<file path="src/rtl/tape_punch.sv">
// Paper tape punch model: 5-hole PL6 punch with motor spin-up, solenoid and
// advance timing from the 1 ms tick, plus a tape image FIFO for the host.
//
// Ports:
//   clk, rst          system clock, synchronous active-high reset
//   tick_ms           1 ms strobe from timer
//   PUNCH_CODE/REQ    code and level request from the computer
//   SW_TAPE_FEED      manual feed switch, punches blank frames
//   PUNCH_READY       a code can be accepted this clk
//   PUNCH_MOTOR       motor drive
//   PUNCH_SOL         solenoid drive, bit0 = hole 1
//   PL6_TAPE_RUN_SW   frame in progress (punch through advance)
//   tape_data/valid   oldest buffered frame, FIFO not empty
//   tape_pop          consume tape_data
//   tape_overflow     sticky frame-lost flag
//   tape_count        frames currently buffered
module tape_punch #(
    parameter int SPINUP_MS     = 50,
    parameter int SOLENOID_MS   = 10,
    parameter int CYCLE_MS      = 60,
    parameter int MOTOR_IDLE_MS = 1000,
    parameter int FIFO_DEPTH    = 16
) (
    input  logic                        clk,
    input  logic                        rst,
    input  logic                        tick_ms,
    input  logic [4:0]                  PUNCH_CODE,
    input  logic                        PUNCH_REQ,
    input  logic                        SW_TAPE_FEED,
    output logic                        PUNCH_READY,
    output logic                        PUNCH_MOTOR,
    output logic [4:0]                  PUNCH_SOL,
    output logic                        PL6_TAPE_RUN_SW,
    output logic [4:0]                  tape_data,
    output logic                        tape_valid,
    input  logic                        tape_pop,
    output logic                        tape_overflow,
    output logic [$clog2(FIFO_DEPTH):0] tape_count
);

    localparam int AW     = $clog2(FIFO_DEPTH);
    localparam int MAX_A  = (SPINUP_MS > CYCLE_MS) ? SPINUP_MS : CYCLE_MS;
    localparam int MAX_MS = (MAX_A > MOTOR_IDLE_MS) ? MAX_A : MOTOR_IDLE_MS;
    localparam int CW     = $clog2(MAX_MS + 1);

    typedef enum logic [2:0] {
        OFF,
        SPINUP,
        PUNCH,
        ADVANCE,
        RUN_IDLE
    } state_t;

    state_t          r_state;
    state_t          w_state_nxt;
    logic [CW-1:0]   r_ms;
    logic [4:0]      r_code;
    logic            w_accept;
    logic            w_push;

    logic [4:0]      r_mem [FIFO_DEPTH];
    logic [AW-1:0]   r_wp;
    logic [AW-1:0]   r_rp;
    logic [AW:0]     r_cnt;
    logic            w_full;
    logic            w_pop;
    logic            w_push_ok;

    function automatic logic expires(input logic [CW-1:0] ms, input int n);
        return tick_ms && (ms == CW'(n - 1));
    endfunction

    always_comb begin
        w_state_nxt     = r_state;
        w_accept        = 1'b0;
        w_push          = 1'b0;
        PUNCH_READY     = 1'b0;
        PUNCH_MOTOR     = 1'b1;
        PUNCH_SOL       = 5'd0;
        PL6_TAPE_RUN_SW = 1'b0;
        unique case (r_state)
            OFF: begin
                PUNCH_READY = 1'b1;
                PUNCH_MOTOR = 1'b0;
                w_accept    = PUNCH_REQ | SW_TAPE_FEED;
                if (w_accept)
                    w_state_nxt = SPINUP;
            end
            SPINUP: begin
                if (expires(r_ms, SPINUP_MS))
                    w_state_nxt = PUNCH;
            end
            PUNCH: begin
                PUNCH_SOL       = r_code;
                PL6_TAPE_RUN_SW = 1'b1;
                if (expires(r_ms, SOLENOID_MS)) begin
                    w_state_nxt = ADVANCE;
                    w_push      = 1'b1;
                end
            end
            ADVANCE: begin
                PL6_TAPE_RUN_SW = 1'b1;
                if (expires(r_ms, CYCLE_MS - SOLENOID_MS))
                    w_state_nxt = RUN_IDLE;
            end
            RUN_IDLE: begin
                PUNCH_READY = 1'b1;
                w_accept    = PUNCH_REQ | SW_TAPE_FEED;
                // a new request wins over motor run-on expiry
                if (w_accept)
                    w_state_nxt = PUNCH;
                else if (expires(r_ms, MOTOR_IDLE_MS))
                    w_state_nxt = OFF;
            end
            default: w_state_nxt = OFF;
        endcase
    end

    always_ff @(posedge clk) begin
        if (rst) begin
            r_state <= OFF;
            r_ms    <= '0;
            r_code  <= 5'd0;
        end else begin
            r_state <= w_state_nxt;
            // the counter restarts on every state entry, so a tick on the
            // transition clk never counts toward the new state
            if (w_state_nxt != r_state)
                r_ms <= '0;
            else if (tick_ms && r_state != OFF)
                r_ms <= r_ms + 1'b1;
            if (w_accept)
                r_code <= PUNCH_REQ ? PUNCH_CODE : 5'd0;
        end
    end

    assign w_full    = (r_cnt == (AW+1)'(FIFO_DEPTH));
    assign w_pop     = tape_pop && (r_cnt != '0);
    // a pop on the same clk frees the slot a full FIFO needs
    assign w_push_ok = w_push && (!w_full || w_pop);

    always_ff @(posedge clk) begin
        if (rst) begin
            r_wp          <= '0;
            r_rp          <= '0;
            r_cnt         <= '0;
            tape_overflow <= 1'b0;
        end else begin
            if (w_push_ok)
                r_wp <= r_wp + 1'b1;
            if (w_pop)
                r_rp <= r_rp + 1'b1;
            if (w_push_ok && !w_pop)
                r_cnt <= r_cnt + 1'b1;
            else if (!w_push_ok && w_pop)
                r_cnt <= r_cnt - 1'b1;
            if (w_push && !w_push_ok)
                tape_overflow <= 1'b1;
        end
    end

    always_ff @(posedge clk) begin
        if (w_push_ok)
            r_mem[r_wp] <= r_code;
    end

    assign tape_valid = (r_cnt != '0);
    assign tape_data  = tape_valid ? r_mem[r_rp] : 5'd0;
    assign tape_count = r_cnt;

endmodule
</file>
<file path="config.mk">
export PLATFORM = asap7
export DESIGN_NAME = tape_punch
export DESIGN_NICKNAME = d
export VERILOG_FILES = /design/src/rtl/tape_punch.sv
export SDC_FILE = /design/constraint.sdc
export NUM_CORES = 1
export LEC_CHECK = 0
export BUFFER_PORTS_ARGS = -buffer_cell BUFx2_ASAP7_75t_R
export CORE_MARGIN = 1.2
export CORE_UTILIZATION = 50
export CORNER = TC
export CTS_BUF_LIST = BUFx4_ASAP7_75t_R
export DETAILED_ROUTE_END_ITERATION = 8
export MAX_ROUTING_LAYER = M5
export PLACE_DENSITY = 0.69
export SYNTH_ARGS = -nofsm -noshare
export SYNTH_HDL_FRONTEND = slang
export SYNTH_SLANG_ARGS = --single-unit
</file>
<file path="constraint.sdc">
# times in ps, capacitances in fF
create_clock -name clk -period 660 [get_ports clk]
set_clock_uncertainty 10 [all_clocks]
set_input_delay 33 -clock clk [delete_from_list [all_inputs] [get_ports clk]]
set_output_delay 33 -clock clk [all_outputs]
set_load 10 [all_outputs]
</file>
<file path="asap7_excerpts/config.mk">
# Some lines of asap7/config.mk
# The design's config.mk overrides what is set with ?=.
export DONT_USE_CELLS          = *x1p*_ASAP7* *xp*_ASAP7*
export DONT_USE_CELLS          += SDF* ICG*
export IO_PLACER_H             ?= M4
export IO_PLACER_V             ?= M5
export MIN_ROUTING_LAYER       ?= M2
export MIN_CLK_ROUTING_LAYER   ?= M4
export MAX_ROUTING_LAYER       ?= M7
</file>
<file path="asap7_excerpts/tech.lef">
# Some lines of asap7/lef/asap7_tech_1x_201209.lef
LAYER M2
  TYPE ROUTING ;
  DIRECTION HORIZONTAL ;
  WIDTH 0.018 ;
  PITCH 0.045 0.036 ;
END M2
LAYER M3
  TYPE ROUTING ;
  DIRECTION VERTICAL ;
  PITCH 0.036 ;
  WIDTH 0.018 ;
END M3
LAYER M4
  TYPE ROUTING ;
  DIRECTION HORIZONTAL ;
  PITCH 0.048 ;
  WIDTH 0.024 ;
END M4
LAYER M5
  TYPE ROUTING ;
  DIRECTION VERTICAL ;
  PITCH 0.048 ;
  WIDTH 0.024 ;
END M5
LAYER M6
  TYPE ROUTING ;
  DIRECTION HORIZONTAL ;
  PITCH 0.064 ;
  WIDTH 0.032 ;
END M6
LAYER M7
  TYPE ROUTING ;
  DIRECTION VERTICAL ;
  PITCH 0.064 ;
  WIDTH 0.032 ;
  TYPE ROUTING ;
  DIRECTION VERTICAL ;
END M7
# Some lines of asap7/lef/asap7sc7p5t_28_R_1x_220121a.lef
SITE asap7sc7p5t
  CLASS CORE ;
  SIZE 0.054 BY 0.270 ;
END asap7sc7p5t
</file>
<file path="asap7_excerpts/setRC.tcl">
# Some lines of asap7/setRC.tcl
# kohm/um and fF/um, for estimates until the routed wires are extracted.
set_layer_rc -layer M2 -resistance 4.62311E-02 -capacitance 1.84542E-01
set_layer_rc -layer M3 -resistance 3.63251E-02 -capacitance 1.53955E-01
set_layer_rc -layer M4 -resistance 2.03083E-02 -capacitance 1.89434E-01
set_layer_rc -layer M5 -resistance 1.93005E-02 -capacitance 1.71593E-01
set_layer_rc -layer M6 -resistance 1.18619E-02 -capacitance 1.76146E-01
set_layer_rc -layer M7 -resistance 1.25311E-02 -capacitance 1.47030E-01
set_wire_rc -signal -resistance 3.23151E-02 -capacitance 1.73323E-01
set_wire_rc -clock -resistance 5.13971E-02 -capacitance 1.44549E-01
</file>
<file path="asap7_excerpts/cells.lib">
/* An excerpt, not the whole library; the values are those that the flow read. Cells: for some kinds
   of gate, the type with the most total area after synthesis of run 1. It also covers part of the
   worst setup path after layout of run 1. Delay tables are given for some arcs of that path.
   Further tables are examples, with their first few index points only. All files have the units and
   conditions of the first. Everything else is left out. */
/* asap7/lib/NLDM/asap7sc7p5t_AO_RVT_TT_nldm_211120.lib.gz */
library (asap7sc7p5t_AO_RVT_TT_nldm_211120) {
  delay_model : table_lookup;
  capacitive_load_unit (1,ff);
  leakage_power_unit : "1pW";
  time_unit : "1ps";
  voltage_unit : "1V";
  nom_temperature : 25;
  nom_voltage : 0.7;
  operating_conditions (PVT_0P7V_25C) {
    process : 1;
    temperature : 25;
    voltage : 0.7;
  }
  power_lut_template (power_template_7x7_x1) {
    variable_1 : input_transition_time;
    variable_2 : total_output_net_capacitance;
  }
  cell (AOI21x1_ASAP7_75t_R) {
    area : 0.11664;
    leakage_power () {
      value : 126.959;
    }
    pin (Y) {
      direction : output;
      function : "(!A1 * !B) + (!A2 * !B)";
      internal_power () {
        related_pin : "B";
        when : "(!A1 * !A2)";
        rise_power (power_template_7x7_x1) {
          index_1 ("5, 10");
          index_2 ("0.36, 0.72");
          values ( \
            "0.253657, 0.257604", \
            "0.247912, 0.252821" \
          );
        }
      }
    }
    pin (A1) {
      direction : input;
      capacitance : 1.11252;
      rise_capacitance : 1.09883;
      fall_capacitance : 1.11252;
    }
    pin (A2) {
      direction : input;
      capacitance : 0.963289;
      rise_capacitance : 0.963289;
      fall_capacitance : 0.962465;
    }
    pin (B) {
      direction : input;
      capacitance : 1.13437;
      rise_capacitance : 1.13437;
      fall_capacitance : 1.1324;
    }
  }
}
/* asap7/lib/NLDM/asap7sc7p5t_INVBUF_RVT_TT_nldm_220122.lib.gz */
library (asap7sc7p5t_INVBUF_RVT_TT_nldm_211120) {
  lu_table_template (delay_template_7x7_x1) {
    variable_1 : input_net_transition;
    variable_2 : total_output_net_capacitance;
  }
  cell (INVx1_ASAP7_75t_R) {
    area : 0.04374;
    pin (Y) {
      direction : output;
      function : "!A";
      timing () {
        related_pin : "A";
        timing_sense : negative_unate;
        timing_type : combinational;
        cell_fall (delay_template_7x7_x1) {
          index_1 ("5, 10, 20, 40, 80, 160, 320");
          index_2 ("0.72, 1.44, 2.88, 5.76, 11.52, 23.04, 46.08");
          values ( \
            "6.00518, 8.39622, 13.0781, 22.4237, 41.1426, 78.379, 153.031", \
            "7.71302, 10.1596, 14.8368, 24.1492, 42.761, 80.0613, 154.617", \
            "10.1061, 13.3743, 18.4017, 27.697, 46.399, 83.5346, 158.105", \
            "13.269, 17.8226, 24.5832, 35.049, 53.655, 90.7296, 165.181", \
            "17.3575, 23.7179, 33.1966, 47.1425, 68.0362, 105.158, 179.514", \
            "22.5185, 31.2389, 44.3655, 63.7283, 92.1292, 134.491, 208.906", \
            "28.6074, 40.4989, 58.5851, 85.3283, 124.678, 182.428, 267.697" \
          );
        }
      }
    }
    pin (A) {
      direction : input;
      capacitance : 0.619928;
      rise_capacitance : 0.619928;
      fall_capacitance : 0.619647;
    }
  }
}
/* asap7/lib/NLDM/asap7sc7p5t_OA_RVT_TT_nldm_211120.lib.gz */
library (asap7sc7p5t_OA_RVT_TT_nldm_211120) {
  cell (OA21x2_ASAP7_75t_R) {
    area : 0.10206;
    leakage_power () {
      value : 177.822;
    }
    pin (Y) {
      direction : output;
      function : "(A1 * B) + (A2 * B)";
    }
    pin (A1) {
      direction : input;
      capacitance : 0.554684;
      rise_capacitance : 0.547145;
      fall_capacitance : 0.554684;
    }
    pin (A2) {
      direction : input;
      capacitance : 0.584891;
      rise_capacitance : 0.583924;
      fall_capacitance : 0.584891;
    }
    pin (B) {
      direction : input;
      capacitance : 0.572654;
      rise_capacitance : 0.572654;
      fall_capacitance : 0.565111;
    }
  }
}
/* asap7/lib/NLDM/asap7sc7p5t_SEQ_RVT_TT_nldm_220123.lib */
library (asap7sc7p5t_SEQ_RVT_TT_nldm_220123) {
  lu_table_template (delay_template_7x7) {
    variable_1 : input_net_transition;
    variable_2 : total_output_net_capacitance;
  }
  power_lut_template (passive_power_template_7x1) {
    variable_1 : input_transition_time;
  }
  cell (DFFHQNx1_ASAP7_75t_R) {
    area : 0.2916;
    leakage_power () {
      value : 229.737;
    }
    pin (QN) {
      direction : output;
      function : "IQN";
      timing () {
        related_pin : "CLK";
        timing_sense : non_unate;
        timing_type : rising_edge;
        cell_rise (delay_template_7x7) {
          index_1 ("5, 10, 20, 40, 80, 160, 320");
          index_2 ("0.72, 1.44, 2.88, 5.76, 11.52, 23.04, 46.08");
          values ( \
            "46.8856, 51.7585, 59.6949, 73.0025, 96.6372, 142.289, 233.065", \
            "48.6113, 53.4897, 61.4278, 74.7336, 98.3684, 144.016, 234.801", \
            "51.8696, 56.7494, 64.6866, 77.9935, 101.628, 147.28, 238.056", \
            "57.2704, 62.1524, 70.0953, 83.3979, 107.046, 152.682, 243.462", \
            "64.7174, 69.5804, 77.5282, 90.8352, 114.478, 160.117, 250.894", \
            "74.8327, 79.7006, 87.6505, 100.964, 124.6, 170.263, 261.046", \
            "88.0252, 92.9301, 100.866, 114.184, 137.832, 183.475, 274.383" \
          );
        }
      }
    }
    pin (CLK) {
      direction : input;
      capacitance : 0.474736;
      rise_capacitance : 0.474467;
      fall_capacitance : 0.474736;
      internal_power () {
        when : "(!D * !QN)";
        fall_power (passive_power_template_7x1) {
          index_1 ("5, 10, 20");
          values ( \
            "0.573837, 0.570405, 0.564506" \
          );
        }
      }
    }
    pin (D) {
      direction : input;
      capacitance : 0.558822;
      rise_capacitance : 0.558822;
      fall_capacitance : 0.555706;
    }
    ff (IQN,IQNN) {
      clocked_on : "CLK";
      next_state : "!D";
    }
  }
}
/* asap7/lib/NLDM/asap7sc7p5t_SIMPLE_RVT_TT_nldm_211120.lib.gz */
library (asap7sc7p5t_SIMPLE_RVT_TT_nldm_211120) {
  lu_table_template (delay_template_7x7_x1) {
    variable_1 : input_net_transition;
    variable_2 : total_output_net_capacitance;
  }
  cell (NAND2x1_ASAP7_75t_R) {
    area : 0.08748;
    leakage_power () {
      value : 91.2355;
    }
    pin (Y) {
      direction : output;
      function : "(!A) + (!B)";
    }
    pin (A) {
      direction : input;
      capacitance : 0.990183;
      rise_capacitance : 0.990183;
      fall_capacitance : 0.953971;
    }
    pin (B) {
      direction : input;
      capacitance : 0.990331;
      rise_capacitance : 0.988843;
      fall_capacitance : 0.990331;
    }
  }
  cell (OR3x1_ASAP7_75t_R) {
    area : 0.08748;
    pin (Y) {
      direction : output;
      function : "(A) + (B) + (C)";
      timing () {
        related_pin : "B";
        timing_sense : positive_unate;
        timing_type : combinational;
        cell_fall (delay_template_7x7_x1) {
          index_1 ("5, 10, 20, 40, 80, 160, 320");
          index_2 ("0.72, 1.44, 2.88, 5.76, 11.52, 23.04, 46.08");
          values ( \
            "27.4302, 31.0292, 36.947, 47.2419, 66.3424, 103.807, 178.462", \
            "28.5706, 32.1562, 38.094, 48.3869, 67.5059, 104.964, 179.622", \
            "30.9661, 34.5532, 40.4876, 50.7821, 69.9154, 107.366, 182.025", \
            "35.4464, 39.0772, 45.0603, 55.3883, 74.5117, 111.955, 186.613", \
            "42.1911, 46.0072, 52.2006, 62.8343, 82.1971, 119.682, 194.327", \
            "52.2049, 56.285, 62.7755, 73.5906, 93.0974, 131.046, 205.641", \
            "67.7803, 72.1708, 79.2073, 90.3937, 110.074, 147.822, 223.104" \
          );
        }
      }
    }
    pin (A) {
      direction : input;
      capacitance : 0.591509;
      rise_capacitance : 0.591509;
      fall_capacitance : 0.589412;
    }
    pin (B) {
      direction : input;
      capacitance : 0.553062;
      rise_capacitance : 0.541743;
      fall_capacitance : 0.553062;
    }
    pin (C) {
      direction : input;
      capacitance : 0.553348;
      rise_capacitance : 0.540973;
      fall_capacitance : 0.553348;
    }
  }
}
</file>
=== After elaboration in Yosys (flattened, before gate mapping) ===
Memories as Yosys holds them, arrays and structs flattened. A register that Yosys moved wholly into a read port is not among the register bits.
Index checks and enable logic that the tools add are counted.

* $add $sub $neg: 5
* Eq/ne operators: 9
* Multiplexer cells: 22
* Bitwise operators: 1
* Reduce and logical (&&, ||, !) cells: 20

{| class="wikitable"
|+ Operators by type and width
! kind !! count
|-
| $mux 5 || 5
|-
| $mux 3 || 6
|-
| $pmux 3 s5 || 1
|-
| $add 10x1->10 const B || 1
|-
| $eq 10x10->1 const B || 1
|-
| $eq 10x4->1 const B || 1
|-
| $eq 10x6->1 const B || 1
|-
| $logic_and 1x1->1 || 9
|-
| $add 4x1->4 const B || 2
|-
| $mux 1 || 8
|-
| $mux 4 || 2
|-
| $eq 3x2->1 const B || 2
|-
| $reduce_or 2->1 || 3
|-
| $add 5x1->5 const B || 1
|-
| $eq 5x5->1 const B || 1
|-
| $reduce_bool 5->1 || 1
|-
| $sub 5x1->5 const B || 1
|-
| $eq 3x1->1 const B || 1
|-
| $eq 3x3->1 const B || 1
|-
| $logic_not 1->1 || 3
|-
| $logic_not 3->1 || 1
|-
| $ne 3x3->1 || 1
|-
| $reduce_bool 3->1 || 1
|-
| $reduce_bool 2->1 || 1
|-
| 2 further kinds || 2
|}

* Register bits after elaboration: 32
* Memory bits (writable): 80
* Bits of input ports: 11
* Output and inout port bits: 20
* Memories kept: 1

{| class="wikitable"
|+ Memory list
! name !! words !! width !! read ports !! clocked after memory_dff !! wr ports !! RTL line !! source
|-
| r_mem || 16 || 5 || 1 || 1 || 1 || 61 || <nowiki>logic [4:0] r_mem [FIFO_DEPTH];</nowiki>
|}

=== Longest topological paths before layout ===
Gate-level depths: netlist of run 1.

* Depth after elaboration: 9
* Gate-level depth with buffers: 12
* Mapped depth without buffers: 10

=== Worst setup path after synthesis of run 1 ===
OpenSTA, ideal clock, no wires.

* Path type: flip-flop to flip-flop
* Start: register r_state[0]
* End: register r_cnt[3] (netlist: tape_count[3])
* Setup time: 5.8 ps
* Arrival: 392.9 ps
* Slack: 251.3 ps
* Stages on the path, launching flop included: 13
* Path buffers: 2
* Cell sequence: DFFHQNx1 > BUFx4f > AND2x2 > AND5x1 > AND4x1 > BUFx3 > AND2x2 > INVx1 > FAx1 > FAx1 > AND2x2 > AO22x1 > AO21x1

* Cells in the longest elaborated chain, start to end: 6
* Elaborated cells between the ends (all ways): 8
* Classes of those cells: eq/ne: 1; mux: 2; reduce/logical: 5

{| class="wikitable"
|+ RTL lines
! item !! RTL line !! source
|-
| start: declaration || 54 || <nowiki>state_t r_state;</nowiki>
|-
| start signal: assignment || 125 || <nowiki>r_state <= w_state_nxt;</nowiki>
|-
| $eq 3x2->1 * || 81 || <nowiki>unique case (r_state)</nowiki>
|-
| $mux 1 * || 81 ||
|-
| $logic_and 1x1->1 * || 140 || <nowiki>assign w_push_ok = w_push && (!w_full || w_pop);</nowiki>
|-
| $logic_not 1->1 || 155 || <nowiki>else if (!w_push_ok && w_pop)</nowiki>
|-
| $logic_and 1x1->1 || 155 ||
|-
| $reduce_bool 2->1 (no line) || n/a ||
|-
| end signal: assignment || 154 || <nowiki>r_cnt <= r_cnt + 1'b1;</nowiki>
|-
| end signal: assignment || 156 || <nowiki>r_cnt <= r_cnt - 1'b1;</nowiki>
|-
| end: declaration || 64 || <nowiki>logic [AW:0] r_cnt;</nowiki>
|}

Mark *: on every way between the ends. The rest lies on a longest branch, timed or not.
A chain may end at the register's enable or synchronous reset.

=== The excerpt's cells in the synthesized netlist of run 1 ===
{| class="wikitable"
|+ Cells by type
! library cell !! count !! area of all instances (µm²)
|-
| DFFHQNx1 || 116 || 33.826
|-
| AOI21x1 || 81 || 9.448
|-
| OA21x2 || 92 || 9.390
|-
| NAND2x1 || 50 || 4.374
|-
| INVx1 || 68 || 2.974
|-
| OR3x1 || 28 || 2.449
|-
| types not in the excerpt (27) || 268 || 29.102
|-
| all cells || 703 || 91.562
|}

=== Cell delays on the worst setup path of the routed design of run 1 ===
Extracted parasitics: loads include the wires, and delays are computed at the effective capacitance, not at the whole load.

* Path type: flip-flop to output port
* Launch clock arrival: 72.4 ps

{| class="wikitable"
|+ Arcs
! library cell !! pins !! edges !! wire delay to the input (ps) !! input transition (ps) !! fanout !! load capacitance (fF) !! cell delay (ps)
|-
| DFFHQNx1 || CLK to QN || rise to rise || 0.0 || 19.7 || 21 || 13.78 || 108.0
|-
| INVx1 || A to Y || rise to fall || 3.7 || 136.6 || 20 || 11.72 || 85.2
|-
| OA211x2 || C to Y || fall to fall || 0.8 || 107.3 || 1 || 0.63 || 69.3
|-
| OR3x1 || B to Y || fall to fall || 0.0 || 15.2 || 1 || 1.42 || 33.2
|-
| AND3x1 || B to Y || fall to fall || 0.3 || 18.2 || 1 || 0.86 || 19.7
|-
| OA21x2 || A1 to Y || fall to fall || 0.1 || 9.9 || 1 || 0.89 || 23.7
|-
| BUFx2 || A to Y || fall to fall || 0.1 || 9.3 || 1 || 10.16 || 35.1
|}

* Arrival: 452.4 ps
* Data required time: 617.0 ps
* Slack: 164.6 ps

==> impl_results.md, run 1 <==
* Synth Register Bits at between 100 and 150
* Ant. Diodes at 0
* Std cell rows at 49
* Worst Setup Start Kind: flop
* Post-CTS setup buffer count at 0
* Cells after Synth at between 700 and 800
* Boundary Pins at 31
* Crit end category: primary output
* Commonest non-fill, non-tap cells in the layout: DFFHQNx1, OA21x2, AOI21x1
* DIE AREA at around 250 um^2
* Area delta synth->final at 2.05%
* Post-synthesis xor/xnor area fraction at around 1.8%
* Status: complete, no violations
* Synth Net Count at ~720
* Reg-to-reg endpoint: tape_count[3]
* Register area share after synthesis at between 30% and 40%
* Syn. warnings at 1
* First-pass GRT wire length at 2720 um
* Worst R2R Path Depth at 10
* Worst Hold Endpoint: r_code[1]
* Vias/cell at approximately 7.4
* Min Tclk post-route at between 400 and 500 ps
* Critical Path AT at around 450 ps
* Setup TNS at 0 ps
* Residual DRC count at 0
* Root buffer cell: BUFx4
* Hold Path Class: input port to flop
* Sequential cell area at 33.8 um^2
* Post_cts resized at 0
* Tot GR Track Use at a little over a tenth
* HP Start: PUNCH_CODE[1]
* M2 Usage GRT at between 10% and 20%
* Simple-Gate Fraction of Synth Area at around a fifth
* Chip width at about 16 um
* Grt total ovfl at 0
* IO Port Bufs at 30
* GRT busiest layer: M2
* Final Hold Vio Count at 0
* GRT M3 Usage at ~17%
* Die Ht at 15.9 um
* Max Buffers Root-to-Sink at 2
* Fin util at 52.5%
* Final Cycle Share at between 70 and 80%
* Slew at the pin with the worst max-slew slack at around 250 ps
* CTS buffer count at 17
* Fill cell count at 914
* Iteration-0 DRC Markers at 170
* Clock Latency Late Sink at about 74 ps
* Share of layout cells above drive strength 1 at about 36%
* Worst rel slew slack at 20.6%
* WL/cell at about 2.1 um
* Via count at ~6000
* FF-to-FF setup slack at just under 200 ps
* DP HPWL at 1160 um
* Largest net degree at the start of global routing at 42
* Avg Inst Size Synth at around 0.13 um^2
* Drt total wl at approximately 1700 um
* Worst Hold Depth at 4
* Critical Path RT at between 600 and 700 ps
* Routed Antenna Nets at 0
* Combinational family with the most area after synthesis: compound AO/OA/AOI/OAI gates
* Htree depth at 4
* Worst-path clk slew at ~21 ps
* Sink Count at roughly 120
* Fin. max-slew vios at 0
* Adder-Cell Fraction of Synth Area at less than 1%
* Max Fclk at a little over 2000 MHz
* Worst Path Max Fanout at 21
* Max Cap Viol at 0
* Initial core utilization at 51.5%
* Final Setup Violations at 0
* Final Wtd Congestion at 0.595
* Area of the core at approximately 180 um^2
* Pleak at roughly 90 nW
* RSZ-0062 raised after global routing: false
* Compound-Gate Fraction of Synth Area at between 30% and 40%
* Nets at between 700 and 800
* CTS Hold Buffers Added at 8
* Worst ir drop on vdd at 2.61 mV
* Crit Reg-Reg Startpoint: r_ms[5]
* Critical path class: flop to primary output
* GRT M4 Usage at under 10%
* TritonCTS clock tree: built
* Vias in the first global route at about 5600
* 1st-pass router iterations at 4
* Most common cell after layout, fill and taps aside: DFFHQNx1
* Footprint of the multi-input gates at 47.9 um^2
* Pwr/cell area at between 5000 and 6000 nW/um^2
* Distinct cells, synth at 33
* Mapped Area at 91.6 um^2
-- layer usage --
layer / routed length (um) / part of all wire, % / up-vias
M1: - / - / 2411
M2: 701 / 41 / 3353
M3: 842 / 50 / 241
M4: 125 / 7.4 / 25
M5: 24 / 1.4 / 0
M6: 0 / 0 / 0
M7: 0 / 0 / -
-- logic make-up after synthesis --
kind of cell             count (synthesis)
AND/OR/NAND/NOR                        200
AO/OA/AOI/OAI                          243
buffers and inverters                  132
flip-flops                             116
XOR/XNOR                                10
adder cells (fa/ha/maj)                  2
-- how the worst max path moves through the flow --
stage	endpoint	slack, ps	cells past startpoint
global placement	tape_count[3]	211	10
global route	tape_data[0]	144	6
floorplan	tape_count[3]	251	12
detailed placement	tape_count[3]	204	10
CTS	tape_data[0]	165	6
finish	tape_data[1]	165	6
-- critical path, cell delays in order (launching register included) --
cell,delay [ps]
DFFHQNx1,108
INVx1,85
OA211x2,69
OR3x1,33
AND3x1,20
OA21x2,24
BUFx2,35
-- registers in the layout (all words and copies together) (netlist names), named ones only --
register and count:
r_mem 80, r_ms 10, r_code 5, tape_count 5
r_rp 4, r_wp 4, r_state 3, tape_overflow 1
-- power by group --
part | switching [mW] | internal (mW) | leakage [nW]
Clock | 0.0750 | 0.0575 | 2.92
Sequential | 0.0193 | 0.217 | 24.9
Combinational | 0.100 | 0.0698 | 62.1
Total | 0.195 | 0.344 | 90.0
-- per-stage QoR --
stage,total power [mW],setup WS [ps],area (um^2),instances,hold slack (ps)
2_1_floorplan,0.391,251,91.6,703,44.2
3_3_place_gp,0.413,211,90.0,769,49.6
3_5_place_dp,0.414,204,90.0,769,50.8
4_1_cts,0.540,165,93.2,806,1.06
5_1_grt,0.554,144,93.4,810,0.522
6_report,0.539,165,93.4,810,3.61
-- layout make-up --
cell class | instances | area share [%]
multi-input combinational | 455 | 51.2
clock buffer | 20 | 2.18
sequential | 116 | 36.2
inverter | 69 | 3.26
timing repair buffer | 43 | 3.43
clock inverter | 9 | 0.609
tap | 98 | 3.06
-- synthesized netlist by cell type --
master,number,area [um^2]
BUFx6f,5,0.729
DFFHQNx1,116,33.8
AO21x1,12,1.05
OAI21x1,4,0.467
BUFx12f,8,2.10
INVx3,1,0.0729
AND2x2,23,2.01
BUFx5,5,0.583
NOR2x1,29,2.54
AOI21x1,81,9.45
NAND3x1,2,0.321
OR2x2,11,0.962
OR5x1,11,1.28
FAx1,2,0.408
AND3x1,25,2.19
AO22x1,2,0.262
OA211x2,41,4.78
AOI221x1,2,0.408
AOI211x1,5,0.875
BUFx3,2,0.175
OA31x2,3,0.656
AO31x2,1,0.233
NAND2x1,50,4.37
OR3x1,28,2.45
OA21x2,92,9.39
AND4x1,14,1.43
AND5x1,2,0.233
BUFx4f,2,0.233
XNOR2x2,5,0.802
XOR2x2,5,0.802
OR4x1,5,0.510
BUFx2,41,2.99
INVx1,68,2.97
No activity file was read; power rests on OpenSTA's default activity.
==> run 2: changes to the inputs <==
PLACE_DENSITY = 0.72   (was 0.69)
clock period = 454 ps   (was 660 ps; I/O delays follow)
==> run 2 against run 1 <==
Effect of this change:
- clock power is 52% higher
- sequential cell count stayed put
- global-route usage is 0.27 points higher
- setup slack worse by 140 ps
- sequential share of layout area is 0.68 points lower
- utilization is 1.0 points higher
- via count is 1.5% higher
- cell count is 2.7% higher
- largest cell class unchanged
- wire length is 2.3% higher
- die area stayed put
==> impl_results.md, run 2 (synthesis gave the netlist of run 1 again) <==
* Final Cycle Share at between 90% and 100%
* Post-CTS setup buffer count at 0
* Area delta synth->final at 4.00%
* WL/cell at around 2.1 um
* Most common cell after layout, fill and taps aside: DFFHQNx1
* DIE AREA at around 250 um^2
* Pleak at just over 90 nW
* Critical path class: flop to primary output
* Routed Antenna Nets at 0
* Tot GR Track Use at between 10% and 20%
* Vias in the first global route at roughly 5900
* Final Setup Violations at 0
* DP HPWL at approximately 1200 um
* Pwr/cell area at about 8300 nW/um^2
* Worst Path Max Fanout at 21
* Min Tclk post-route at about 430 ps
* Top reg by flops: r_mem
* Max Buffers Root-to-Sink at 2
* Via count at ~6100
* Final Hold Vio Count at 0
* Nets at about 730
* Worst Setup Start Kind: flop
* TritonCTS clock tree: built
* Max Fclk at 2320 MHz
* Worst ir drop on vdd at between 2 and 3 mV
* Crit end category: primary output
* HP Start: rst
* Max Cap Viol at 0
* Commonest non-fill, non-tap cells in the layout: DFFHQNx1, OA21x2, AOI21x1
* Fin util at between 50% and 60%
* Worst rel slew slack at 45.5%
* Largest regs: r_mem (80), r_ms (10)
* Final Wtd Congestion at between 0.6 and 0.7
* Die Ht at 15.9 um
* Vias/cell at ~7.4
* Boundary Pins at 31
* M3 routed WL at 866 um
* Area of the core at 178 um^2
* Root buffer cell: BUFx4
* Chip width at approximately 16 um
* Clock Latency Late Sink at 74 ps
* First-pass GRT wire length at between 2000 and 3000 um
* Fin. max-slew vios at 0
* Std cell rows at 49
* CTS buffer count at 17
* Largest register FFs at 80
* Post_cts resized at 0
* Residual DRC count at 0
* Slew at the pin with the worst max-slew slack at between 150 and 200 ps
* Status: complete, no violations
* Iteration-0 DRC Markers at ~130
* Grt total ovfl at 0
* Hold Path Class: input port to flop
* CTS Hold Buffers Added at 18
* Worst-path clk slew at around 22 ps
* Critical Path AT at between 300 and 400 ps
* Ant. Diodes at 0
* Fill cell count at between 800 and 900
* Share of layout cells above drive strength 1 at around 38%
* Drt total wl at around 1700 um
* Htree depth at 4
* Crit Reg-Reg Startpoint: r_state[0]
* Sink Count at roughly 120
* Routed wl M4 at ~160 um
* 1st-pass router iterations at 4
* DRT M2 WL at roughly 680 um
* IO Port Bufs at 30
* Initial core utilization at approximately half
* Setup TNS at 0 ps
* Largest net degree at the start of global routing at ~80
* Critical Path RT at between 400 and 500 ps
* RSZ-0062 raised after global routing: false
## run 2: cell count changes in the layout (fill, tap and decap cells not counted), sizes merged
cell	delta
BUF	+18
INV	+4
## run 2: layer usage
layer | part of all wire (%) | track usage [%] | vias up
M3 | 50 | 17.8 | 320
M6 | 0 | - | 0
M4 | 9.1 | 2.36 | 30
M1 | - | - | 2451
M7 | 0 | - | -
M2 | 39 | 19.8 | 3318
M5 | 1.8 | 1.67 | 0
## run 2: through the flow
step / area [um^2] / hold slack [ps] / cells / worst slack (ps) / power (mW)
finish: 95.2 / 7.96 / 832 / 23.1 / 0.794
global route: 95.2 / 4.86 / 832 / 6.11 / 0.816
CTS: 95.2 / 6.19 / 832 / 22.9 / 0.796
detailed placement: 91.1 / 39.2 / 782 / 60.4 / 0.603
global placement: 91.1 / 38.9 / 782 / 64.9 / 0.601
floorplan: 91.6 / 33.9 / 703 / 45.3 / 0.568
## run 2: report_power, final
part	leakage (nW)	switching [mW]	internal, mW
Sequential	24.9	0.00893	0.315
Clock	3.14	0.117	0.0832
Combinational	65.0	0.166	0.104
## run 2: area by class of cell
type,instances,area (um^2),share of cell area [%]
clock inverter,13,0.875,0.919
sequential,116,33.8,35.5
clock buffer,19,1.94,2.04
tap,98,2.86,3.00
inverter,69,3.05,3.20
multi-input combinational,455,47.9,50.3
timing repair buffer,62,4.78,5.02
## run 2: path summary, 6_finish.rpt
path	to	cells after the start	slack (ps)
max reg2reg	tape_count[2]	10	50
min	tape_count[1]	5	8
min reg2reg	r_mem[6][2]	2	56
max	tape_data[1]	7	23
## run 2: worst max-delay path, stage by stage, from the launching register on
cell,delay [ps]
DFFHQNx1,52
BUFx3,33
INVx1,57
OA211x2,65
OR3x1,32
AND3x1,21
OA21x2,24
BUFx2,35
==> run 3: changes to the inputs <==
BUFFER_PORTS_ARGS = -buffer_cell BUFx4_ASAP7_75t_R   (was -buffer_cell BUFx2_ASAP7_75t_R)
==> run 3 against run 2 <==
Effect of this change:
- sequential share of layout area is 0.35 points lower
- register-to-register slack about the same
- combinational power is 4% higher
- clock-buffer cell count increased by 3
- die area unchanged
- cell count is 0.12% lower
- critical endpoint unchanged
- highest routed layer unchanged
==> impl_results.md, run 3 (synthesis gave the netlist of run 1 again) <==
* Worst ir drop on vdd at slightly below 3 mV
* Most common cell after layout, fill and taps aside: DFFHQNx1
* Pleak at roughly 95 nW
* Drt total wl at between 1500 and 2000 um
* Worst rel slew slack at between 40 and 50%
* Largest delay share family, worst path: buffers and inverters
* Critical Path RT at 421 ps
* Root buffer cell: BUFx4
* Htree depth at 4
* First-pass GRT wire length at ~2700 um
* Total power draw at about 800 uW
* Iteration-0 DRC Markers at between 150 and 200
* Hold Path Class: input port to flop
* Final Wtd Congestion at 0.635
* Top reg by flops: r_mem
* Residual DRC count at 0
* Min Tclk post-route at roughly 430 ps
* DP HPWL at around 1200 um
* FF-to-FF setup slack at ~51 ps
* Final Hold Vio Count at 0
* IO Port Bufs at 30
* 1st-pass router iterations at 3
* Worst R2R Path Depth at 10
* Commonest non-fill, non-tap cells in the layout: DFFHQNx1, OA21x2, AOI21x1
* Crit Reg-Reg Startpoint: r_state[0]
* DIE AREA at ~250 um^2
* Tot GR Track Use at 11.0%
* Critical Path End: tape_data[1]
* Area of the core at ~180 um^2
* Worst path bufs/invs at 3
* Critical Path AT at roughly 400 ps
* Chip width at 15.9 um
* Boundary Pins at 31
* WL/cell at 2.06 um
* Share of layout cells above drive strength 1 at between 30% and 40%
* Final Setup Violations at 0
* Setup TNS at 0 ps
* Largest regs: r_mem (80), r_ms (10)
* Status: complete, no violations
* Largest net degree at the start of global routing at 81
* Via count at approximately 6000
* Slowest cell on crit path: OA211x2
* Max Fclk at 2300 MHz
* Vias in the first global route at between 5000 and 6000
* Worst-path clk slew at between 20 and 25 ps
* Largest register FFs at 80
* Final Cycle Share at 95.6%
* Slowest stage delay, CP at approximately 64 ps
* Reg-to-reg endpoint: tape_count[3]
* Sink Count at approximately 120
* Fin. max-slew vios at 0
* Max Cap Viol at 0
* Std cell rows at 49
* TritonCTS clock tree: built
* Max Buffers Root-to-Sink at 2
* Nets at ~730
* Vias/cell at between 7 and 8
* Area delta synth->final at 5.03%
* Routed Antenna Nets at 0
* Post_cts resized at 0
* RSZ-0062 raised after global routing: false
* Slew at the pin with the worst max-slew slack at 177 ps
* CP cell instances: BUFx3 -> INVx1 -> OA211x2 -> OR3x1 -> AND3x1 -> OA21x2 -> BUFx4
* Initial core utilization at 51.5%
* Fill cell count at ~860
* Clock Latency Late Sink at 75 ps
* Ant. Diodes at 0
* Worst Setup Start Kind: flop
* Grt total ovfl at 0
* Die Ht at 15.9 um
* Crit end category: primary output
* Critical path class: flop to primary output
* Pwr/cell area at 8480 nW/um^2
* Worst Path Max Fanout at 21
* CTS buffer count at 17
* Crit path depth at 7
run 3: cell types whose count changed in the layout (fill, tap and decap cells not counted), sizes merged:
cell,before,now
INV,82,79
BUF,81,83
run 3: how the worst min path moves through the flow:
stage,depth (start not counted),end,start,slack (ps)
floorplan,2,tape_count[1],rst,34
global placement,2,tape_count[2],rst,39
detailed placement,2,tape_count[2],rst,40
CTS,4,r_state[2],PUNCH_REQ,3
global route,4,r_state[2],PUNCH_REQ,2
finish,4,r_state[2],PUNCH_REQ,3
run 3: tightest hold or removal path, delay by kind of cell:
kind | cells | cell delay, ps
simple gates | 2 | 32
compound gates | 1 | 25
buf+inv | 1 | 21
run 3: per-stage QoR:
step / std cells / hold WS (ps) / util [%] / setup WS (ps) / cell area [um^2]
6_report: 831 / 3.02 / 54.1 / 19.9 / 96.2
5_1_grt: 831 / 1.89 / 54.1 / 8.61 / 96.2
4_1_cts: 831 / 2.72 / 54.1 / 25.6 / 96.2
3_5_place_dp: 782 / 40.0 / 51.7 / 58.0 / 92.0
3_3_place_gp: 782 / 39.2 / 51.7 / 64.1 / 92.0
2_1_floorplan: 703 / 33.9 / - / 45.3 / 91.6
run 3: where the power goes:
group | switching (mW) | leakage, nW | total [mW] | internal [mW]
Sequential | 0.00904 | 24.9 | 0.324 | 0.315
Combinational | 0.166 | 66.9 | 0.282 | 0.116
Clock | 0.116 | 3.37 | 0.209 | 0.0934
run 3: layout make-up:
class                   count  area [um^2]  share of cell area, %
well taps                  98         2.86                   2.97
repair buffers             61         5.58                   5.81
clock inverters            10        0.714                  0.743
multi-input cells         455         47.9                   49.8
inverters                  69         3.05                   3.17
flip-flops and latches    116         33.8                   35.2
clock buffers              22         2.25                   2.33
run 3: per-layer routing:
metal  routed length [um]  track usage (%)  part of all wire (%)
M7                      0                -                     0
M6                      0                -                     0
M5                     30             1.87                   1.8
M4                    129             2.56                   7.5
M3                    854             16.8                    50
M2                    699             19.7                    41
run 3: what timing repair did:
action,in CTS,in global routing
setup buffers,0,0
hold buffers,17,0
hold endpoints to repair,12,0
